$ cat src/rtl/pipe_cla_subtractor_pkg.sv
// Shared widths and elaboration helpers for the pipelined CLA subtractor.
// Other files pull these in with import pipe_cla_subtractor_pkg::*.
package pipe_cla_subtractor_pkg;

    localparam int DEF_ADDER_WIDTH = 24;
    localparam int DEF_CHUNK_WIDTH = 8;
    localparam int DEF_CLA_GROUP   = 4;

    function automatic int stage_count(input int adder_width, input int chunk_width);
        return adder_width / chunk_width;
    endfunction

    // A partial top slice would need its own stage shape, so only exact multiples are legal.
    function automatic bit width_divides(input int adder_width, input int chunk_width);
        return (chunk_width > 0) && ((adder_width % chunk_width) == 0);
    endfunction

    localparam int DEF_NUM_STAGES = stage_count(DEF_ADDER_WIDTH, DEF_CHUNK_WIDTH);
    localparam bit DEF_WIDTH_OK   = width_divides(DEF_ADDER_WIDTH, DEF_CHUNK_WIDTH);

endpackage

$ cat src/rtl/pipe_cla_subtractor_if.sv
// Operand/result stream bundle for pipe_cla_subtractor.
// The master modport is the producer/consumer side; the slave modport is the subtractor.
interface pipe_cla_subtractor_if
    import pipe_cla_subtractor_pkg::*;
#(
    parameter int ADDER_WIDTH = DEF_ADDER_WIDTH
) ();

    // Handshake: a beat moves across either side on a rising edge iff valid && ready at
    // that edge; in_ready is a combinational function of out_valid and out_ready only.
    logic                   in_valid;
    logic                   in_ready;
    logic [ADDER_WIDTH-1:0] a;
    logic [ADDER_WIDTH-1:0] b;
    logic                   bin;
    logic                   out_valid;
    logic                   out_ready;
    logic [ADDER_WIDTH-1:0] diff;
    logic                   bout;
    logic                   zero;

    modport master (
        output in_valid, a, b, bin, out_ready,
        input  in_ready, out_valid, diff, bout, zero
    );

    modport slave (
        input  in_valid, a, b, bin, out_ready,
        output in_ready, out_valid, diff, bout, zero
    );

endinterface

$ cat src/rtl/cla_adder.sv
// Two-level carry-lookahead adder: bit carries ripple inside a GROUP, while group
// carries are resolved by full lookahead across all groups.
module cla_adder #(
    parameter int WIDTH = 8,
    parameter int GROUP = 4
) (
    input  logic [WIDTH-1:0] a,
    input  logic [WIDTH-1:0] b,
    input  logic             cin,
    output logic [WIDTH-1:0] sum,
    output logic             cout
);

    localparam int NG = (WIDTH + GROUP - 1) / GROUP;
    localparam int PW = NG * GROUP;

    logic [PW-1:0] pa;
    logic [PW-1:0] pb;
    logic [PW-1:0] g;
    logic [PW-1:0] p;
    logic [PW-1:0] s_full;
    logic [PW:0]   c;
    logic [NG-1:0] gg;
    logic [NG-1:0] gp;
    logic [NG:0]   gc;
    logic          run;
    logic          acc;
    logic          prod;

    // Zero padding has p = g = 0, so it neither creates nor passes a carry.
    assign pa = PW'(a);
    assign pb = PW'(b);
    assign g  = pa & pb;
    assign p  = pa ^ pb;

    always_comb begin
        gg = '0;
        gp = '0;
        for (int k = 0; k < NG; k++) begin
            gp[k] = 1'b1;
            for (int i = 0; i < GROUP; i++) begin
                gg[k] = g[k*GROUP+i] | (p[k*GROUP+i] & gg[k]);
                gp[k] = gp[k] & p[k*GROUP+i];
            end
        end
    end

    always_comb begin
        gc    = '0;
        gc[0] = cin;
        run   = 1'b0;
        acc   = 1'b0;
        prod  = 1'b0;
        for (int k = 0; k < NG; k++) begin
            run = cin;
            for (int j = 0; j <= k; j++) begin
                run = run & gp[j];
            end
            acc = run;
            for (int j = 0; j <= k; j++) begin
                prod = gg[j];
                for (int m = j + 1; m <= k; m++) begin
                    prod = prod & gp[m];
                end
                acc = acc | prod;
            end
            gc[k+1] = acc;
        end
    end

    always_comb begin
        c = '0;
        for (int k = 0; k < NG; k++) begin
            c[k*GROUP] = gc[k];
            for (int i = 0; i < GROUP - 1; i++) begin
                c[k*GROUP+i+1] = g[k*GROUP+i] | (p[k*GROUP+i] & c[k*GROUP+i]);
            end
        end
        c[PW] = gc[NG];
    end

    assign s_full = p ^ c[PW-1:0];
    assign sum    = s_full[WIDTH-1:0];
    assign cout   = c[WIDTH];

endmodule

$ cat src/rtl/pipe_cla_subtractor_sub_chunk_stage.sv
// One subtractor slice: a_slice + ~b_slice + cin on the shared CLA, carry out exposed
// so the caller can register it as the borrow for the next slice.
module pipe_cla_subtractor_sub_chunk_stage
    import pipe_cla_subtractor_pkg::*;
#(
    parameter int CHUNK_WIDTH = DEF_CHUNK_WIDTH
) (
    input  logic [CHUNK_WIDTH-1:0] a_slice,
    input  logic [CHUNK_WIDTH-1:0] b_slice,
    input  logic                   cin,
    output logic [CHUNK_WIDTH-1:0] sum,
    output logic                   cout
);

    logic [CHUNK_WIDTH-1:0] b_inv;

    assign b_inv = ~b_slice;

    cla_adder #(
        .WIDTH (CHUNK_WIDTH),
        .GROUP (DEF_CLA_GROUP)
    ) u_cla (
        .a    (a_slice),
        .b    (b_inv),
        .cin  (cin),
        .sum  (sum),
        .cout (cout)
    );

endmodule

$ cat src/rtl/pipe_cla_subtractor.sv
// Pipelined subtractor diff = a - b - bin, one CHUNK_WIDTH slice per stage with the
// borrow registered between stages and a single advance enable stalling the whole pipe.
module pipe_cla_subtractor
    import pipe_cla_subtractor_pkg::*;
#(
    parameter int ADDER_WIDTH = DEF_ADDER_WIDTH,
    parameter int CHUNK_WIDTH = DEF_CHUNK_WIDTH
) (
    input  logic                  clk,
    input  logic                  rst,
    pipe_cla_subtractor_if.slave  bus
);

    localparam int NUM_STAGES = stage_count(ADDER_WIDTH, CHUNK_WIDTH);
    localparam bit WIDTH_OK   = width_divides(ADDER_WIDTH, CHUNK_WIDTH);

    if (!WIDTH_OK) begin : g_bad_width
        $error("pipe_cla_subtractor: ADDER_WIDTH must be a multiple of CHUNK_WIDTH");
    end

    logic advance;

    assign advance = !g_stage[NUM_STAGES-1].v_q || bus.out_ready;

    // Stage s consumes the low slice of the operand bits still pending and appends its
    // sum above the slices already resolved, so every register is exactly as wide as
    // the data it still has to carry.
    for (genvar s = 0; s < NUM_STAGES; s++) begin : g_stage
        localparam int OPD_W = (NUM_STAGES - s) * CHUNK_WIDTH;
        localparam int RES_W = (s + 1) * CHUNK_WIDTH;

        logic [OPD_W-1:0]       a_in;
        logic [OPD_W-1:0]       b_in;
        logic                   cin;
        logic                   v_in;
        logic [RES_W-1:0]       res_d;
        logic [CHUNK_WIDTH-1:0] sum;
        logic                   cout;
        logic                   v_q;
        logic                   brw_q;
        logic [RES_W-1:0]       res_q;

        if (s == 0) begin : g_head
            assign a_in  = bus.a;
            assign b_in  = bus.b;
            assign cin   = ~bus.bin;
            assign v_in  = bus.in_valid;
            assign res_d = sum;
        end else begin : g_body
            assign a_in  = g_stage[s-1].g_fwd.a_fwd_q;
            assign b_in  = g_stage[s-1].g_fwd.b_fwd_q;
            assign cin   = ~g_stage[s-1].brw_q;
            assign v_in  = g_stage[s-1].v_q;
            assign res_d = {sum, g_stage[s-1].res_q};
        end

        pipe_cla_subtractor_sub_chunk_stage #(
            .CHUNK_WIDTH (CHUNK_WIDTH)
        ) u_chunk (
            .a_slice (a_in[CHUNK_WIDTH-1:0]),
            .b_slice (b_in[CHUNK_WIDTH-1:0]),
            .cin     (cin),
            .sum     (sum),
            .cout    (cout)
        );

        // Borrow is held inverted so that a cleared register reads as "no borrow".
        always_ff @(posedge clk) begin
            if (rst) begin
                v_q   <= 1'b0;
                brw_q <= 1'b0;
                res_q <= '0;
            end else if (advance) begin
                v_q   <= v_in;
                brw_q <= ~cout;
                res_q <= res_d;
            end
        end

        if (s < NUM_STAGES - 1) begin : g_fwd
            logic [OPD_W-CHUNK_WIDTH-1:0] a_fwd_q;
            logic [OPD_W-CHUNK_WIDTH-1:0] b_fwd_q;

            always_ff @(posedge clk) begin
                if (rst) begin
                    a_fwd_q <= '0;
                    b_fwd_q <= '0;
                end else if (advance) begin
                    a_fwd_q <= a_in[OPD_W-1:CHUNK_WIDTH];
                    b_fwd_q <= b_in[OPD_W-1:CHUNK_WIDTH];
                end
            end
        end
    end

    assign bus.in_ready  = advance;
    assign bus.out_valid = g_stage[NUM_STAGES-1].v_q;
    assign bus.diff      = g_stage[NUM_STAGES-1].res_q;
    assign bus.bout      = g_stage[NUM_STAGES-1].brw_q;
    assign bus.zero      = (g_stage[NUM_STAGES-1].res_q == '0);

endmodule

$ cat src/flat_wrapper.sv
// flat-port wrapper written by rule: the top's interface ports become plain ports
module pipe_cla_subtractor_flat import pipe_cla_subtractor_pkg::*;
#(
    parameter int ADDER_WIDTH = DEF_ADDER_WIDTH,
    parameter int CHUNK_WIDTH = DEF_CHUNK_WIDTH
)
  (clk, rst, bus_in_valid, bus_a, bus_b, bus_bin, bus_out_ready, bus_in_ready, bus_out_valid, bus_diff, bus_bout, bus_zero);
  pipe_cla_subtractor_if #(.ADDER_WIDTH(ADDER_WIDTH)) bus_i ();
  input  logic clk;
  input  logic rst;
  input wire logic [$bits(bus_i.in_valid)-1:0] bus_in_valid;
  input wire logic [$bits(bus_i.a)-1:0] bus_a;
  input wire logic [$bits(bus_i.b)-1:0] bus_b;
  input wire logic [$bits(bus_i.bin)-1:0] bus_bin;
  input wire logic [$bits(bus_i.out_ready)-1:0] bus_out_ready;
  output wire logic [$bits(bus_i.in_ready)-1:0] bus_in_ready;
  output wire logic [$bits(bus_i.out_valid)-1:0] bus_out_valid;
  output wire logic [$bits(bus_i.diff)-1:0] bus_diff;
  output wire logic [$bits(bus_i.bout)-1:0] bus_bout;
  output wire logic [$bits(bus_i.zero)-1:0] bus_zero;
  assign bus_i.in_valid = bus_in_valid;
  assign bus_i.a = bus_a;
  assign bus_i.b = bus_b;
  assign bus_i.bin = bus_bin;
  assign bus_i.out_ready = bus_out_ready;
  assign bus_in_ready = bus_i.in_ready;
  assign bus_out_valid = bus_i.out_valid;
  assign bus_diff = bus_i.diff;
  assign bus_bout = bus_i.bout;
  assign bus_zero = bus_i.zero;
  pipe_cla_subtractor #(.ADDER_WIDTH(ADDER_WIDTH), .CHUNK_WIDTH(CHUNK_WIDTH)) u_core (.clk(clk), .rst(rst), .bus(bus_i));
endmodule
$ cat config.mk
export PLATFORM = asap7
export DESIGN_NAME = pipe_cla_subtractor_flat
export DESIGN_NICKNAME = d
export VERILOG_FILES = /design/src/rtl/pipe_cla_subtractor_pkg.sv /design/src/rtl/pipe_cla_subtractor_if.sv /design/src/rtl/cla_adder.sv /design/src/rtl/pipe_cla_subtractor_sub_chunk_stage.sv /design/src/rtl/pipe_cla_subtractor.sv /design/src/flat_wrapper.sv
export SDC_FILE = /design/constraint.sdc
export NUM_CORES = 1
export LEC_CHECK = 0
export BUFFER_PORTS_ARGS = -buffer_cell BUFx3_ASAP7_75t_R
export CORE_UTILIZATION = 55
export CORNER = BC
export DETAILED_ROUTE_END_ITERATION = 12
export PLACE_DENSITY = 0.88
export REMOVE_ABC_BUFFERS = 1
export SLEW_MARGIN = 0
export SYNTH_ARGS = -nofsm -noshare
export SYNTH_HDL_FRONTEND = slang
export SYNTH_SLANG_ARGS = --single-unit
$ cat constraint.sdc
# times in ps, capacitances in fF
create_clock -name clk -period 370 [get_ports clk]
set_input_delay 18.5 -clock clk [delete_from_list [all_inputs] [get_ports clk]]
set_output_delay 18.5 -clock clk [all_outputs]
set_load 2 [all_outputs]
$ cat asap7_excerpts/config.mk
# From asap7/config.mk (excerpt)
# A value set with ?= is a default, which the design's own settings replace.
export DONT_USE_CELLS          = *x1p*_ASAP7* *xp*_ASAP7*
export DONT_USE_CELLS          += SDF* ICG*
export IO_PLACER_H             ?= M4
export IO_PLACER_V             ?= M5
export MIN_ROUTING_LAYER       ?= M2
export MIN_CLK_ROUTING_LAYER   ?= M4
export MAX_ROUTING_LAYER       ?= M7
$ cat asap7_excerpts/tech.lef
# From asap7/lef/asap7_tech_1x_201209.lef (excerpt)
LAYER M2
  TYPE ROUTING ;
  DIRECTION HORIZONTAL ;
  WIDTH 0.018 ;
  PITCH 0.045 0.036 ;
END M2
LAYER M3
  TYPE ROUTING ;
  DIRECTION VERTICAL ;
  PITCH 0.036 ;
  WIDTH 0.018 ;
END M3
LAYER M4
  TYPE ROUTING ;
  DIRECTION HORIZONTAL ;
  PITCH 0.048 ;
  WIDTH 0.024 ;
END M4
LAYER M5
  TYPE ROUTING ;
  DIRECTION VERTICAL ;
  PITCH 0.048 ;
  WIDTH 0.024 ;
END M5
LAYER M6
  TYPE ROUTING ;
  DIRECTION HORIZONTAL ;
  PITCH 0.064 ;
  WIDTH 0.032 ;
END M6
LAYER M7
  TYPE ROUTING ;
  DIRECTION VERTICAL ;
  PITCH 0.064 ;
  WIDTH 0.032 ;
  TYPE ROUTING ;
  DIRECTION VERTICAL ;
END M7
# From asap7/lef/asap7sc7p5t_28_R_1x_220121a.lef (excerpt)
SITE asap7sc7p5t
  CLASS CORE ;
  SIZE 0.054 BY 0.270 ;
END asap7sc7p5t
$ cat asap7_excerpts/setRC.tcl
# From asap7/setRC.tcl (excerpt)
# Resistance in kohm and capacitance in fF, per um of wire. Final timing uses extracted values instead.
set_layer_rc -layer M2 -resistance 4.62311E-02 -capacitance 1.84542E-01
set_layer_rc -layer M3 -resistance 3.63251E-02 -capacitance 1.53955E-01
set_layer_rc -layer M4 -resistance 2.03083E-02 -capacitance 1.89434E-01
set_layer_rc -layer M5 -resistance 1.93005E-02 -capacitance 1.71593E-01
set_layer_rc -layer M6 -resistance 1.18619E-02 -capacitance 1.76146E-01
set_layer_rc -layer M7 -resistance 1.25311E-02 -capacitance 1.47030E-01
set_wire_rc -signal -resistance 3.23151E-02 -capacitance 1.73323E-01
set_wire_rc -clock -resistance 5.13971E-02 -capacitance 1.44549E-01
$ cat asap7_excerpts/cells.lib
/* Parts of the Liberty data used for synthesis and timing (excerpt, values as in the source). It
   holds, for a selection of cell families, the type with the most total area after synthesis of run
   1. It also covers part of the worst setup path after layout of run 1. Delay tables are given for
   some arcs of that path, cut to the rows and columns near its slews and loads. Where several
   tables fit an arc's edges, the slowest sets its delay; tables that set no delay on this path are
   left out. Further tables are examples, with their first few index points only. Units and nominal
   conditions, the same in each file, are given once. Everything else is left out. */
/* asap7/lib/NLDM/asap7sc7p5t_AO_RVT_FF_nldm_211120.lib.gz */
library (asap7sc7p5t_AO_RVT_FF_nldm_211120) {
  delay_model : table_lookup;
  capacitive_load_unit (1,ff);
  leakage_power_unit : "1pW";
  time_unit : "1ps";
  voltage_unit : "1V";
  nom_temperature : 0;
  nom_voltage : 0.77;
  operating_conditions (PVT_0P77V_0C) {
    process : 1;
    temperature : 0;
    voltage : 0.77;
  }
  lu_table_template (delay_template_7x7_x1) {
    variable_1 : input_net_transition;
    variable_2 : total_output_net_capacitance;
  }
  cell (AOI211x1_ASAP7_75t_R) {
    area : 0.17496;
    pin (Y) {
      direction : output;
      function : "(!A1 * !B * !C) + (!A2 * !B * !C)";
      timing () {
        related_pin : "C";
        timing_sense : negative_unate;
        timing_type : combinational;
        when : "(!A1 * A2 * !B)";
        cell_fall (delay_template_7x7_x1) {
          index_1 ("10, 20");
          index_2 ("0.72, 1.44, 2.88");
          values ( \
            "7.34189, 9.24734, 12.6983", \
            "9.2565, 11.7514, 15.8443" \
          );
        }
      }
    }
    pin (A1) {
      direction : input;
      capacitance : 0.91577;
    }
    pin (A2) {
      direction : input;
      capacitance : 0.997;
    }
    pin (B) {
      direction : input;
      capacitance : 0.975073;
    }
    pin (C) {
      direction : input;
      capacitance : 1.05968;
    }
  }
}
/* asap7/lib/NLDM/asap7sc7p5t_INVBUF_RVT_FF_nldm_220122.lib.gz */
library (asap7sc7p5t_INVBUF_RVT_FF_nldm_211120) {
  lu_table_template (delay_template_7x7_x1) {
    variable_1 : input_net_transition;
    variable_2 : total_output_net_capacitance;
  }
  cell (INVx1_ASAP7_75t_R) {
    area : 0.04374;
    pin (Y) {
      direction : output;
      function : "!A";
      timing () {
        related_pin : "A";
        timing_sense : negative_unate;
        timing_type : combinational;
        cell_fall (delay_template_7x7_x1) {
          index_1 ("20, 40");
          index_2 ("1.44, 2.88, 5.76");
          values ( \
            "10.1602, 14.3589, 21.2492", \
            "13.0167, 18.6943, 27.2499" \
          );
        }
      }
    }
    pin (A) {
      direction : input;
      capacitance : 0.683716;
    }
  }
}
/* asap7/lib/NLDM/asap7sc7p5t_OA_RVT_FF_nldm_211120.lib.gz */
library (asap7sc7p5t_OA_RVT_FF_nldm_211120) {
  lu_table_template (delay_template_7x7_x1) {
    variable_1 : input_net_transition;
    variable_2 : total_output_net_capacitance;
  }
  cell (OA211x2_ASAP7_75t_R) {
    area : 0.11664;
    leakage_power () {
      value : 109.87;
    }
    pin (Y) {
      direction : output;
      function : "(A1 * B * C) + (A2 * B * C)";
      timing () {
        related_pin : "B";
        timing_sense : positive_unate;
        timing_type : combinational;
        when : "(A1 * !A2 * C)";
        cell_rise (delay_template_7x7_x1) {
          index_1 ("10, 20");
          index_2 ("1.44, 2.88");
          values ( \
            "21.0047, 23.8775", \
            "23.1398, 26.0131" \
          );
        }
      }
    }
    pin (A1) {
      direction : input;
      capacitance : 0.541166;
    }
    pin (A2) {
      direction : input;
      capacitance : 0.570419;
    }
    pin (B) {
      direction : input;
      capacitance : 0.437017;
    }
    pin (C) {
      direction : input;
      capacitance : 0.447261;
    }
  }
}
/* asap7/lib/NLDM/asap7sc7p5t_SIMPLE_RVT_FF_nldm_211120.lib.gz */
library (asap7sc7p5t_SIMPLE_RVT_FF_nldm_250407) {
  lu_table_template (delay_template_7x7) {
    variable_1 : input_net_transition;
    variable_2 : total_output_net_capacitance;
  }
  cell (AND3x1_ASAP7_75t_R) {
    area : 0.08748;
    pin (Y) {
      direction : output;
      function : "(A * B * C)";
      timing () {
        related_pin : "C";
        timing_sense : positive_unate;
        timing_type : combinational;
        cell_rise (delay_template_7x7) {
          index_1 ("5, 10");
          index_2 ("0.72, 1.44");
          values ( \
            "17.1344, 19.7394", \
            "17.804, 20.4043" \
          );
        }
      }
    }
    pin (A) {
      direction : input;
      capacitance : 0.653322;
    }
    pin (B) {
      direction : input;
      capacitance : 0.612447;
    }
    pin (C) {
      direction : input;
      capacitance : 0.645417;
    }
  }
  cell (FAx1_ASAP7_75t_R) {
    area : 0.20412;
    cell_leakage_power : 145.43;
    leakage_power () {
      value : 145.43;
    }
    pin (CON) {
      direction : output;
      function : "(!A * !B) + (!A * !CI) + (!B * !CI)";
    }
    pin (SN) {
      direction : output;
      function : "(A * B * !CI) + (A * !B * CI) + (!A * B * CI) + (!A * !B * !CI)";
      timing () {
        related_pin : "A";
        timing_sense : non_unate;
        timing_type : combinational;
        cell_fall (delay_template_7x7) {
          index_1 ("40, 80");
          index_2 ("0.72, 1.44");
          values ( \
            "34.4299, 43.9708", \
            "40.7412, 51.1259" \
          );
        }
      }
    }
    pin (A) {
      direction : input;
      capacitance : 2.04328;
    }
    pin (B) {
      direction : input;
      capacitance : 2.24198;
    }
    pin (CI) {
      direction : input;
      capacitance : 1.65129;
    }
  }
  cell (NAND2x1_ASAP7_75t_R) {
    area : 0.08748;
    cell_leakage_power : 73.0228;
    leakage_power () {
      value : 73.0228;
    }
    pin (Y) {
      direction : output;
      function : "(!A) + (!B)";
      timing () {
        related_pin : "A";
        timing_sense : negative_unate;
        timing_type : combinational;
        cell_rise (delay_template_7x7) {
          index_1 ("20, 40, 80");
          index_2 ("0.72, 1.44, 2.88");
          values ( \
            "12.2943, 14.6909, 18.764", \
            "16.4925, 19.5726, 24.8797", \
            "22.6271, 26.6672, 33.6571" \
          );
        }
      }
    }
    pin (A) {
      direction : input;
      capacitance : 1.07898;
    }
    pin (B) {
      direction : input;
      capacitance : 1.08055;
    }
  }
}
/* asap7/lib/NLDM/asap7sc7p5t_SEQ_RVT_FF_nldm_220123.lib */
library (asap7sc7p5t_SEQ_RVT_FF_nldm_220123) {
  lu_table_template (delay_template_7x7) {
    variable_1 : input_net_transition;
    variable_2 : total_output_net_capacitance;
  }
  power_lut_template (passive_power_template_7x1) {
    variable_1 : input_transition_time;
  }
  cell (DFFHQNx1_ASAP7_75t_R) {
    area : 0.2916;
    leakage_power () {
      value : 150.698;
    }
    pin (QN) {
      direction : output;
      function : "IQN";
      timing () {
        related_pin : "CLK";
        timing_sense : non_unate;
        timing_type : rising_edge;
        cell_rise (delay_template_7x7) {
          index_1 ("20, 40");
          index_2 ("2.88, 5.76");
          values ( \
            "46.6707, 55.7888", \
            "50.3807, 59.4977" \
          );
        }
      }
    }
    pin (CLK) {
      direction : input;
      capacitance : 0.52201;
      internal_power () {
        when : "(!D * !QN)";
        fall_power (passive_power_template_7x1) {
          index_1 ("5, 10, 20");
          values ( \
            "0.729938, 0.724046, 0.718802" \
          );
        }
      }
    }
    pin (D) {
      direction : input;
      capacitance : 0.62135;
    }
    ff (IQN,IQNN) {
      clocked_on : "CLK";
      next_state : "!D";
    }
  }
}
; ---- The excerpt's cells in the synthesized netlist of run 1
[synth_cell_usage]
columns = cell_type, n, total_area_um2
row1 = DFFHQNx1, 102, 29.743
row2 = OA211x2, 96, 11.197
row3 = NAND2x1, 70, 6.124
row4 = FAx1, 19, 3.878
row5 = INVx1, 82, 3.587
row6 = AND3x1, 2, 0.175
row7 = AOI211x1, 1, 0.175
row8 = other types (27), 119, 12.276
row9 = total, 491, 67.155

; ---- Worst setup path after layout of run 1, arc by arc
; Extracted parasitics: loads include the wires, and delays are computed at the effective capacitance, not at the whole load.
[layout_path_start]
path_type = register to register
launch_clock_arrival_ps = 47.7
[layout_path_arcs]
columns = cell_type, arc, edges, input_wire_delay_ps, input_slew_ps, fanout, load_fF, cell_delay_ps
row1 = DFFHQNx1, CLK->QN, rise->rise, 0.0, 20.2, 4, 5.20, 53.8
row2 = XNOR2x2, B->Y, rise->rise, 0.4, 40.2, 1, 0.72, 26.9
row3 = AND3x1, C->Y, rise->rise, 0.1, 7.5, 1, 1.29, 19.5
row4 = AOI211x1, C->Y, rise->fall, 0.1, 12.8, 1, 1.28, 9.4
row5 = MAJx2, C->Y, fall->fall, 0.1, 25.0, 1, 1.13, 23.7
row6 = MAJx2, C->Y, fall->fall, 0.1, 8.0, 1, 2.20, 21.5
row7 = FAx1, A->CON, fall->rise, 0.2, 11.2, 1, 0.86, 16.4
row8 = INVx1, A->Y, rise->fall, 0.1, 29.1, 1, 2.05, 13.5
row9 = FAx1, A->CON, fall->rise, 0.0, 17.2, 1, 0.84, 17.8
row10 = INVx1, A->Y, rise->fall, 0.1, 29.2, 1, 2.32, 14.3
row11 = FAx1, A->CON, fall->rise, 0.2, 18.6, 1, 2.23, 25.4
row12 = FAx1, A->SN, rise->fall, 0.1, 42.3, 1, 1.10, 39.7
row13 = NAND2x1, A->Y, fall->rise, 0.1, 28.9, 1, 0.64, 13.8
row14 = OA211x2, B->Y, rise->rise, 0.1, 17.2, 1, 0.74, 21.1
[layout_capture]
arrival_time_ps = 366.4
required_ps = 410.5
path_slack_ps = 44.1

==> results of run 1 <==
==> area by class of cell <==
cell class / instances / area, um^2
repair buffers: 121 / 10.15
clock buffers: 14 / 1.648
well taps: 80 / 2.333
fillers: 568 / 39.95
inverters: 83 / 3.660
flip-flops and latches: 102 / 29.74
multi-input cells: 275 / 31.49
==> worst max-delay path, stage by stage, from the launching register on <==
cell and delay [ps]:
DFFHQNx1_ASAP7_75t_R 54, XNOR2x2_ASAP7_75t_R 27, AND3x1_ASAP7_75t_R 19, AOI211x1_ASAP7_75t_R 9, MAJx2_ASAP7_75t_R 24, MAJx2_ASAP7_75t_R 22
FAx1_ASAP7_75t_R 16, INVx1_ASAP7_75t_R 14, FAx1_ASAP7_75t_R 18, INVx1_ASAP7_75t_R 14, FAx1_ASAP7_75t_R 25, FAx1_ASAP7_75t_R 40
NAND2x1_ASAP7_75t_R 14, OA211x2_ASAP7_75t_R 21
==> placed cells by master, fill, tap and decap left out, drive strengths merged <==
cell    count
BUF       135
DFFHQN    102
OA211      96
INV        83
NAND2      70
OR2        26
FA         19
XNOR2      15
MAJ         6
AND2        6
AND4        5
AO21        5
AND5        4
OR3         4
NOR2        4
AND3        2
AO22        2
AO221       2
AOI211      1
OA22        1
OAI21       1
XOR2        1
AOI21       1
OA21        1
OAI22       1
OA222       1
AOI221      1
==> registers in the layout, summed over array words and instances (netlist names) <==
signal	cells
u_core.g_stage.res_q	24
u_core.g_stage.g_fwd.b_fwd_q	24
u_core.bus.diff	24
u_core.g_stage.v_q	2
u_core.bus.out_valid	1
u_core.g_stage.brw_q	2
u_core.bus.bout	1
u_core.g_stage.g_fwd.a_fwd_q	24
==> final timing paths <==
path	from	endpoint	slack (ps)	cells after the start
max reg2reg	u_core.g_stage[1].g_fwd.b_fwd_q[0]$_SDFFE_PP0P_	u_core.bus.diff[23]$_SDFFE_PP0P_	44	13
min reg2reg	u_core.g_stage[1].v_q$_SDFFE_PP0P_	u_core.bus.out_valid$_SDFFE_PP0P_	37	1
max	u_core.g_stage[1].g_fwd.b_fwd_q[0]$_SDFFE_PP0P_	u_core.bus.diff[23]$_SDFFE_PP0P_	44	13
min	bus_a[7]	u_core.g_stage[0].brw_q$_SDFFE_PP0P_	2	3
==> what timing repair did <==
action                    CTS  global route
hold endpoints to repair   19             1
hold buffers               37             1
resized for setup           0             0
==> metal layers <==
layer	vias up	routed length, um	part of all wire, %	global-route usage [%]
M7	-	0	0	0
M6	0	0	0	0
M5	0	57	5.1	3.860
M4	59	91	8.2	2.381
M3	232	571	51	18.14
M2	2425	396	35	16.94
M1	1780	-	-	-
==> power by group through the flow <==
stage	clock network, uW	registers [uW]	logic [uW]
CTS	237	501	257
detailed placement	0	516	247
floorplan	0	513	197
finish	235	500	256
global route	248	503	268
global placement	0	515	244
==> through the flow <==
stage	hold slack, ps	TNS [ps]	cell area (um^2)
after CTS	0.6736	0	78.95
after global routing	0.05435	0	79.02
after global placement	29.54	0	74.61
final	1.781	0	79.02
after floorplan	13.23	-1086	64.88
after detailed placement	29.72	0	74.61
==> cells by family (layout without fill, tap and decap cells) <==
kind of cell    after synthesis  in the layout
compound gates              113            113
xor+xnor                     16             16
fa+ha+maj                    25             25
buf+inv                     114            218
flops                       102            102
simple gates                121            121
==> out/results.env, run 1 <==
SEQUENTIAL_SHARE_OF_THE_SYNTHESIZED_AREA_PCT=44.29
DIE_AREA_UM2=170.3
SYNTHCELLS=491
CRITPATHCAPTURETYPE='flop'
LEADING_CELL_TYPE_BY_NUMBER_OF_INSTANCES_AFTER_SYNTHESIS='DFFHQNx1_ASAP7_75t_R'
SLEW_VIOL_FINAL=0
POSTLAYOUTSETUPSLACKWORST_PS=44.09
CTS_BUFFER_DEPTH=2
WORST_SLEW_MARGIN_PCT=34.22
CLK_ROOT_BUFFER_CELL='BUFx4_ASAP7_75t_R'
PATH_TYPE_OF_THE_WORST_MIN_DELAY_PATH='in2reg'
DRTITER0DRC=125
NUMBER_OF_GLOBAL_ROUTE_VIAS_BEFORE_REPAIR=4514
POST-DP-HPWL_UM=753
REPORT.FINAL.HOLD_VIOL_COUNT=0
ANTENNA_LEFT=0
ASYNCSETRESETFLOPFRACSYNTH_PCT=0
GRT_USAGE_PCT=8.466
SEQ_POWER_SHARE_PCT=50.5
CRITPATHKIND='reg2reg'
DPL_WORST_SLACK_PS=41.79
SYNTHESIS.AREA_PER_INSTANCE_UM2=0.1368
GRT_PASS1_WL_UM=1888
POWER_SWITCHING_SHARE_PCT=26.10
YS_TYPES=34
IO-PIN-COUNT=81
PERIOD_SHARE_PCT=88.08
POWER_PER_CELL_AREA_nW_PER_UM2=12540
NUMBER_OF_FLIP_FLOPS_AND_LATCHES_IN_THE_SYNTHESIZED_NETLIST=102
CLOCK-SKEW-FINAL_PS=2.873
MAXCAPVIOLCOUNT=0
CTS_BUFFER_COUNT=9
SYNTHSIMPLEGATEAREAFRAC_PCT=16.15
DRT_FIRST_PASS_ITERS=4
FMAX_MHz=3068
ROUTED_WIRE_LENGTH_PER_INSTANCE_UM=1.653
SWITCHING_POWER_uW=258.6
CRITICAL_PATH.MAX_FANOUT=4
SYNTH_ADDER_AREA_SHARE_PCT=6.947
TIMING.CRITICAL_PATH.FROM_TYPE='flop'
SYNTHESIS.AREA_UM2=67.16
SYNTHTOPCELLSBYAREA='DFFHQNx1_ASAP7_75t_R (44%), OA211x2_ASAP7_75t_R (17%), NAND2x1_ASAP7_75t_R (9.1%), FAx1_ASAP7_75t_R (5.8%), INVx1_ASAP7_75t_R (5.3%)'
N_ANTENNA_CELL=0
OUTCOME='finished, final reports clean'
NUMPLACEDINSTANCES=623
SYNTHDOMINANTAREACELLTYPE='DFFHQNx1_ASAP7_75t_R'
HTREE_LEVELS=3
FINISH.UTILIZATION_PCT=66.42
YOSYS.AREA.TOP_TYPE_SHARE_PCT=44.29
DRT-VIAS-PER-INSTANCE=6.661
PLACEMENTROWS=40
FLOORPLAN.INITIALDENSITY_PCT=56.45
FINALWORSTPATHREQUIREDPERIOD_PS=325.9
SYNTHFLOPTYPE='DFFHQNx1_ASAP7_75t_R'
PORT-BUFFER-COUNT=80
CLK_PIN_SLEW_PS=20
DIE_Y_UM=13.05
LAYOUT-AREA-OVERHEAD-VS-SYNTH_PCT=17.67
RSZ_0062_RAISED_AFTER_GLOBAL_ROUTING='false'
DESIGN_POWER_TOTAL_uW=990.7
WORST_IR_DROP_VDD_V=0.006165
SYNTH_XOR_AREA_SHARE_PCT=3.843
DRIVE_GT1_SHARE_PCT=49.24
ROUTABILITYCONGESTION=0.5049
PWR-SHARE-COMB_PCT=25.8
TRITONCTS_NUM_SINKS=102
CLOCKPOWERSHARE_PCT=23.7
DIEWIDTH_UM=13.05
FINALWIRELENGTH_UM=1116
POWER.INTERNAL_uW=732.1
CP.ARRIVAL_PS=366
SYNTH_COMMON_CELLS='DFFHQNx1_ASAP7_75t_R (102), OA211x2_ASAP7_75t_R (96), INVx1_ASAP7_75t_R (82), NAND2x1_ASAP7_75t_R (70), BUFx2_ASAP7_75t_R (30)'
TRITONCTS='built'
DRC=0
CORE-AREA_UM2=119.0
OVERFLOW=0
GRT_START_MAX_NET_PINS=101
NUM-NETS-FINAL=664
SYNTH_COMPOUND_AREA_SHARE_PCT=19.95
WORST-SLEW-PIN-TRANSITION_PS=210.5
POST-CTS-SETUP-BUFFERS=0
YOSYSWARNINGCOUNT=1
LARGEST_FAMILY_OF_LOGIC_CELLS_BY_SYNTHESIZED_AREA='compound AO/OA/AOI/OAI gates'
POST_LAYOUT_NONFILLER_INSTANCES=675
VIAS=4496
SOURCE_TO_SINK_CLOCK_DELAY_AT_THE_LATER_PIN_OF_THE_WORST_SKEW_PAIR_PS=48
SETUP_VIOLATIONS=0
P_LEAK_uW=0.05142
CRITPATHREQUIREDTIME_PS=410
Power figures use the tool's default switching activity.
==> run 2, diff against run 1 <==
Settings changed: MAX_ROUTING_LAYER set to M5.
==> run 2 against run 1 <==
Effect of this change:
- critical path depth unchanged
- highest routed layer unchanged
- maximum frequency decreased by 0.12%
- utilization increased by 0.15 points
- clock power decreased by 3%
- via count decreased by 1.9%
- global-route usage increased by 2.6 points
- non-clock buffer count increased by 3
- hold slack improved by 1.8 ps
- final cell count increased by 0.59%
==> out/results.env, run 2 (synthesis gave the netlist of run 1 again) <==
OUTCOME='finished, final reports clean'
ROUTED_WIRE_LENGTH_PER_INSTANCE_UM=1.620  # -2.0%
CORE-AREA_UM2=119.0  # unchanged
CRITPATHCAPTURETYPE='flop'
TRITONCTS_NUM_SINKS=102  # unchanged
CLOCK-SKEW-FINAL_PS=2.833  # -0.03920 ps
PERIOD_SHARE_PCT=88.19  # +0.11 points
CRITPATHREQUIREDTIME_PS=411  # about the same
CRIT_PATH_MAX_INCR_DELAY_PS=54  # about the same
CP.ARRIVAL_PS=367  # about the same
FLOORPLAN.INITIALDENSITY_PCT=56.45  # unchanged
GRT_UTIL_M2_PCT=17.89  # +0.95 points
IO-PIN-COUNT=81  # unchanged
PLACEMENTROWS=40  # unchanged
CLK_PIN_SLEW_PS=20  # about the same
DIE_AREA_UM2=170.3  # unchanged
GRT_USAGE_PCT=11.06  # +2.6 points
TIMING.RR.END='u_core.bus.diff[23]$_SDFFE_PP0P_'
POWER_PER_CELL_AREA_nW_PER_UM2=12420  # -0.91%
MAXCAPVIOLCOUNT=0  # unchanged
LAYER_WITH_THE_HIGHEST_USAGE_AFTER_GLOBAL_ROUTING='M2'
FMAX_MHz=3065  # -0.12%
DIE_Y_UM=13.05  # unchanged
M2_LENGTH_UM=406  # +2.5%
CTSHOLDBUFFERS=37  # unchanged
PORT-BUFFER-COUNT=80  # unchanged
WORST_PATH_MOST_REPEATED_CELL='FAx1_ASAP7_75t_R'
CTS-RESIZED-GATES=0  # unchanged
HOLD_START='bus_a[15]'
WORST_SLEW_MARGIN_PCT=38.66  # +4.4 points
DRT_FIRST_PASS_ITERS=4  # unchanged
DRT-VIAS-PER-INSTANCE=6.493  # -2.5%
SOURCE_TO_SINK_CLOCK_DELAY_AT_THE_LATER_PIN_OF_THE_WORST_SKEW_PAIR_PS=49  # about the same
WORST-SLEW-PIN-TRANSITION_PS=196.3  # -14.19 ps
VIAS=4409  # -1.9%
TIMING.CRITICAL_PATH.FROM_TYPE='flop'
REG2REG_SETUP_SLACK_PS=44  # about the same
SUM_OF_M3_WIRE_SEGMENT_LENGTHS_AFTER_DETAILED_ROUTING_UM=558  # -2.3%
CTS_BUFFER_COUNT=9  # unchanged
POST-CTS-SETUP-BUFFERS=0  # unchanged
RSZ_0062_RAISED_AFTER_GLOBAL_ROUTING='false'
GRT_PASS1_WL_UM=1888  # unchanged
MOST_COMMON_CELL_AFTER_LAYOUT_FILL_AND_TAPS_ASIDE='DFFHQNx1_ASAP7_75t_R'
FINALWORSTPATHREQUIREDPERIOD_PS=326.3  # +0.3893 ps
GLOBALROUTEM3UTIL_PCT=17.45  # -0.69 points
N_ANTENNA_CELL=0  # unchanged
HTREE_LEVELS=3  # unchanged
PATH_CELLS='XNOR2x2 -> AND3x1 -> AOI211x1 -> MAJx2 -> MAJx2 -> FAx1 -> INVx1 -> FAx1 -> INVx1 -> FAx1 -> FAx1 -> NAND2x1 -> OA211x2'
CTS_BUFFER_DEPTH=2  # unchanged
SLEW_VIOL_FINAL=0  # unchanged
CRITPATHKIND='reg2reg'
HOLD_END='u_core.g_stage[0].g_fwd.a_fwd_q[7]$_SDFFE_PP0P_'
SETUP_VIOLATIONS=0  # unchanged
NUM-NETS-FINAL=667  # +0.45%
ANTENNA_LEFT=0  # unchanged
GRT_START_MAX_NET_PINS=101  # unchanged
LAYOUT-AREA-OVERHEAD-VS-SYNTH_PCT=17.93
DIEWIDTH_UM=13.05  # unchanged
FINISH.UTILIZATION_PCT=66.57  # +0.15 points
DRTITER0DRC=136  # +8.8%
PATH_TYPE_OF_THE_WORST_MIN_DELAY_PATH='in2reg'
OVERFLOW=0  # unchanged
TRITONCTS='built'
WHS_PATH_DEPTH=3  # unchanged
NUMBER_OF_GLOBAL_ROUTE_VIAS_BEFORE_REPAIR=4427  # -1.9%
GROUTE.LAYER.M4.USAGE_PCT=2.238  # -0.14 points
CRITICAL_PATH.MAX_FANOUT=4  # unchanged
DRC=0  # unchanged
MOSTFREQUENTLAYOUTCELLS='DFFHQNx1_ASAP7_75t_R (102), OA211x2_ASAP7_75t_R (96), INVx1_ASAP7_75t_R (81), BUFx3_ASAP7_75t_R (81), NAND2x1_ASAP7_75t_R (70)'
FINALWIRELENGTH_UM=1100  # -1.4%
POST-DP-HPWL_UM=749.3  # -0.49%
DRIVE_GT1_SHARE_PCT=49.58  # +0.34 points
P_LEAK_uW=0.05145  # about the same
WORST-R2R-CELL-COUNT=13  # unchanged
REPORT.FINAL.HOLD_VIOL_COUNT=0  # unchanged
WORST_IR_DROP_VDD_V=0.005941  # -3.6%
CLK_ROOT_BUFFER_CELL='BUFx4_ASAP7_75t_R'
SLOWEST_STAGE='DFFHQNx1_ASAP7_75t_R'
ROUTED-WL-M4_UM=74  # -19%
HOLDWS_PS=3.595  # +1.814 ps
REG2REG_FROM='u_core.g_stage[1].g_fwd.b_fwd_q[0]$_SDFFE_PP0P_'
ROUTABILITYCONGESTION=0.5493  # +8.8%
-- run 2: changes by cell type in the layout (fill, tap and decap cells not counted), sizes merged --
cell  delta
BUF      +4
-- run 2: stage by stage --
step	setup WS, ps	cell area, um^2	TNS, ps	power, uW	instances
final	43.70	79.20	0	983.9	679
after global routing	35.60	79.20	0	1012	679
after CTS	43.25	78.91	0	986.8	675
after detailed placement	41.69	74.61	0	762.6	623
after global placement	48.89	74.61	0	759.0	623
after floorplan	-29.30	64.88	-1086	709.4	460
-- run 2: routing by layer --
metal  up-vias  part of all wire (%)
M7           -                     0
M6           0                     0
M5           0                   5.5
M4          66                   6.7
M3         214                    51
M2        2341                    37
M1        1788                     -
-- run 2: critical path: cells and delay by family (launching register included) --
kind                       cells  cell delay, ps
AOI/OAI and AO/OA              2              31
xor gates and xnor gates       1              27
adders and majority gates      6             144
buffers and inverters          2              28
DFF                            1              54
and+or+nand+nor                2              33
-- run 2: worst max path at each step --
stage,start,endpoint,depth (start not counted)
4_1_cts,u_core.g_stage[1].g_fwd.b_fwd_q[0]$_SDFFE_PP0P_,u_core.bus.diff[23]$_SDFFE_PP0P_,13
2_1_floorplan,u_core.bus.out_valid$_SDFFE_PP0P_,u_core.g_stage[1].res_q[11]$_SDFFE_PP0P_,4
5_1_grt,u_core.g_stage[1].g_fwd.b_fwd_q[0]$_SDFFE_PP0P_,u_core.bus.diff[23]$_SDFFE_PP0P_,13
3_3_place_gp,u_core.g_stage[1].g_fwd.b_fwd_q[0]$_SDFFE_PP0P_,u_core.bus.diff[23]$_SDFFE_PP0P_,13
6_report,u_core.g_stage[1].g_fwd.b_fwd_q[0]$_SDFFE_PP0P_,u_core.bus.diff[23]$_SDFFE_PP0P_,13
3_5_place_dp,u_core.g_stage[1].g_fwd.b_fwd_q[0]$_SDFFE_PP0P_,u_core.bus.diff[23]$_SDFFE_PP0P_,13
-- run 2: power by group --
part	internal [uW]	switching (uW)	total (uW)
clock network	99.7	128	228
registers	470	30.3	500
logic	155	101	256
total	724	259	984
-- run 2: layout make-up --
class | count | area [um^2]
clock buffer | 15 | 1.604
tap | 80 | 2.333
inverter | 83 | 3.660
sequential | 102 | 29.74
fill | 566 | 39.77
multi-input combinational | 275 | 31.49
timing repair buffer | 124 | 10.37
==> run 3, diff against run 2 <==
Settings changed: BUFFER_PORTS_ARGS -buffer_cell BUFx3_ASAP7_75t_R to -buffer_cell BUFx2_ASAP7_75t_R.
==> run 3 against run 2 <==
Effect of this change:
- register-to-register slack is essentially flat
- critical path depth is the same
- first-iteration DRC count grew 17%
- hold slack gained 0.15 ps
- maximum frequency shrank 0.16%
- count of clock-buffer cells in the layout grew 1
- sequential share of layout area grew 0.61 points
- wire length grew 1.6%
- die area is the same
- combinational power shrank 4%
- critical endpoint unchanged
- highest routed layer unchanged
==> out/results.env, run 3 (synthesis gave the netlist of run 1 again) <==
ROUTED_WIRE_LENGTH_PER_INSTANCE_UM=1.647  # +1.6%
CRITPATHKIND='reg2reg'
DRT_FIRST_PASS_ITERS=4  # unchanged
IO-PIN-COUNT=81  # unchanged
CRITICAL_PATH.MAX_FANOUT=4  # unchanged
POST-ROUTE-CELL-AREA_UM2=77.93  # -1.6%
REG2REG_FROM='u_core.g_stage[1].g_fwd.b_fwd_q[0]$_SDFFE_PP0P_'
MAXCAPVIOLCOUNT=0  # unchanged
FINISH.UTILIZATION_PCT=65.50  # -1.1 points
NUM-NETS-FINAL=666  # -0.15%
DRC=0  # unchanged
DIE_AREA_UM2=170.3  # unchanged
WORST_IR_DROP_VDD_V=0.006406  # +7.8%
PWR-SHARE-COMB_PCT=25.4  # -0.6 points
FINALWORSTPATHREQUIREDPERIOD_PS=326.8  # +0.5206 ps
CTS_BUFFER_DEPTH=2  # unchanged
FILLER_CELL_COUNT=565  # -0.18%
DRIVE_GT1_SHARE_PCT=49.58  # unchanged
POWER_PER_CELL_AREA_nW_PER_UM2=12410  # about the same
PLACED_CELL_AREA_UM2=73.53  # -1.4%
PATH_TYPE_OF_THE_WORST_MIN_DELAY_PATH='in2reg'
CORE-AREA_UM2=119.0  # unchanged
CRITPATHCAPTURETYPE='flop'
PORT-BUFFER-COUNT=80  # unchanged
DIE_Y_UM=13.05  # unchanged
WORST-SLEW-PIN-TRANSITION_PS=202.6  # +6.336 ps
LAYOUT-AREA-OVERHEAD-VS-SYNTH_PCT=16.05
DRTITER0DRC=159  # +17%
WORST-R2R-CELL-COUNT=13  # unchanged
P_LEAK_uW=0.04946  # -3.9%
FINALWIRELENGTH_UM=1118  # +1.6%
MOST_COMMON_CELL_AFTER_LAYOUT_FILL_AND_TAPS_ASIDE='BUFx2_ASAP7_75t_R'
FLOORPLAN.INITIALDENSITY_PCT=56.45  # unchanged
CLK_ROOT_BUFFER_CELL='BUFx4_ASAP7_75t_R'
RSZ_0062_RAISED_AFTER_GLOBAL_ROUTING='false'
SLEW_VIOL_FINAL=0  # unchanged
TRITONCTS_NUM_SINKS=102  # unchanged
REPORT.FINAL.HOLD_VIOL_COUNT=0  # unchanged
FINALSETUPTNS_PS=0  # unchanged
TIMING.CRITICAL_PATH.FROM='u_core.g_stage[1].g_fwd.b_fwd_q[0]$_SDFFE_PP0P_'
TIMING.CRITICAL_PATH.FROM_TYPE='flop'
TRITONCTS='built'
SOURCE_TO_SINK_CLOCK_DELAY_AT_THE_LATER_PIN_OF_THE_WORST_SKEW_PAIR_PS=49  # about the same
ROUTABILITYCONGESTION=0.5398  # -1.7%
CLOCK-SKEW-FINAL_PS=3.211  # +0.3773 ps
HOLDWS_PS=3.741  # +0.1458 ps
DESIGN_POWER_TOTAL_uW=967.2  # -1.7%
GRT_USAGE_PCT=11.17  # +0.11 points
POWER_SWITCHING_SHARE_PCT=27.00  # +0.63 points
HTREE_LEVELS=3  # unchanged
ANTENNA_LEFT=0  # unchanged
SEQ_POWER_SHARE_PCT=51.7  # +0.9 points
CLOCKPOWERSHARE_PCT=22.8  # -0.3 points
CTS_BUFFER_COUNT=9  # unchanged
VIAS=4456  # +1.1%
GRT_START_MAX_NET_PINS=101  # unchanged
PERIOD_SHARE_PCT=88.33  # +0.14 points
HOLD_START='bus_a[7]'
PLACEMENTROWS=40  # unchanged
POWER.INTERNAL_uW=706.0  # -2.5%
SETUP_VIOLATIONS=0  # unchanged
OVERFLOW=0  # unchanged
FMAX_MHz=3060  # -0.16%
NUMBER_OF_GLOBAL_ROUTE_VIAS_BEFORE_REPAIR=4476  # +1.1%
CP.ARRIVAL_PS=367  # about the same
N_ANTENNA_CELL=0  # unchanged
SWITCHING_POWER_uW=261.2  # +0.67%
POST-DP-HPWL_UM=768.1  # +2.5%
DRT-VIAS-PER-INSTANCE=6.563  # +1.1%
WORST_SLEW_MARGIN_PCT=36.68  # -2.0 points
OUTCOME='finished, final reports clean'
TIMING.RR.END='u_core.bus.diff[23]$_SDFFE_PP0P_'
REG2REG_SETUP_SLACK_PS=43  # about the same
DIEWIDTH_UM=13.05  # unchanged
POST-CTS-SETUP-BUFFERS=0  # unchanged
MOSTFREQUENTLAYOUTCELLS='BUFx2_ASAP7_75t_R (123), DFFHQNx1_ASAP7_75t_R (102), OA211x2_ASAP7_75t_R (96)'
GRT_PASS1_WL_UM=1895  # +0.37%
CRITPATHREQUIREDTIME_PS=410  # about the same
CLK_PIN_SLEW_PS=21  # about the same
SETUP.WORST_PATH.END='u_core.bus.diff[23]$_SDFFE_PP0P_'
run 3: cell types whose count changed in the layout (fill, tap and decap cells not counted):
cell	previous run	this run
BUFx4f_ASAP7_75t_R	2	3
BUFx3_ASAP7_75t_R	81	2
BUFx12_ASAP7_75t_R	1	0
BUFx2_ASAP7_75t_R	44	123
run 3: metrics by stage:
step	instances	setup WS, ps
CTS	677	43.24
finish	679	43.18
detailed placement	624	42.41
global placement	624	49.11
floorplan	460	-29.30
global route	679	32.46
run 3: worst max-delay path, stage by stage, from the launching register on:
cell,delay [ps]
DFFHQNx1_ASAP7_75t_R,53
XNOR2x2_ASAP7_75t_R,27
AND3x1_ASAP7_75t_R,20
AOI211x1_ASAP7_75t_R,9
MAJx2_ASAP7_75t_R,24
MAJx2_ASAP7_75t_R,21
FAx1_ASAP7_75t_R,16
INVx1_ASAP7_75t_R,14
FAx1_ASAP7_75t_R,18
INVx1_ASAP7_75t_R,14
FAx1_ASAP7_75t_R,25
FAx1_ASAP7_75t_R,40
NAND2x1_ASAP7_75t_R,14
OA211x2_ASAP7_75t_R,21
run 3: routing by layer:
layer	part of all wire (%)	track usage (%)	vias to the layer above	wire, um
M1	-	-	1785	-
M2	37	17.68	2386	417
M3	50	17.74	226	562
M4	7.1	2.429	59	79
M5	5.3	4.082	0	59
M6	0	-	0	0
M7	0	-	-	0
run 3: power groups by stage:
stage	registers (uW)	logic (uW)	clock network [uW]
after floorplan	513	197	0
after global placement	515	234	0
after detailed placement	516	237	0
after CTS	500	247	223
after global routing	502	258	235
final	500	246	221
run 3: final cells by class:
| type | instances | area, um^2 | area share [%] |
|---|---|---|---|
| Clock buffer | 16 | 1.560 | 2.002 |
| Sequential cell | 102 | 29.74 | 38.17 |
| Inverter | 83 | 3.660 | 4.696 |
| Tap cell | 80 | 2.333 | 2.993 |
| Timing Repair Buffer | 123 | 9.142 | 11.73 |
| Multi-Input combinational cell | 275 | 31.49 | 40.41 |
run 3: timing repair:
item,in CTS,in global routing
endpoints found under the hold margin,19,2
resized for setup,0,0
hold buffers,37,2
run 3: worst min-delay path by stage:
| stage | end | slack [ps] | cells after the start |
|---|---|---|---|
| floorplan | u_core.bus.out_valid$_SDFFE_PP0P_ | 13 | 1 |
| global placement | u_core.bus.out_valid$_SDFFE_PP0P_ | 32 | 2 |
| detailed placement | u_core.bus.out_valid$_SDFFE_PP0P_ | 33 | 2 |
| CTS | u_core.g_stage[0].brw_q$_SDFFE_PP0P_ | 2 | 3 |
| global route | u_core.g_stage[0].g_fwd.a_fwd_q[5]$_SDFFE_PP0P_ | 0.09 | 3 |
| finish | u_core.g_stage[0].brw_q$_SDFFE_PP0P_ | 4 | 3 |
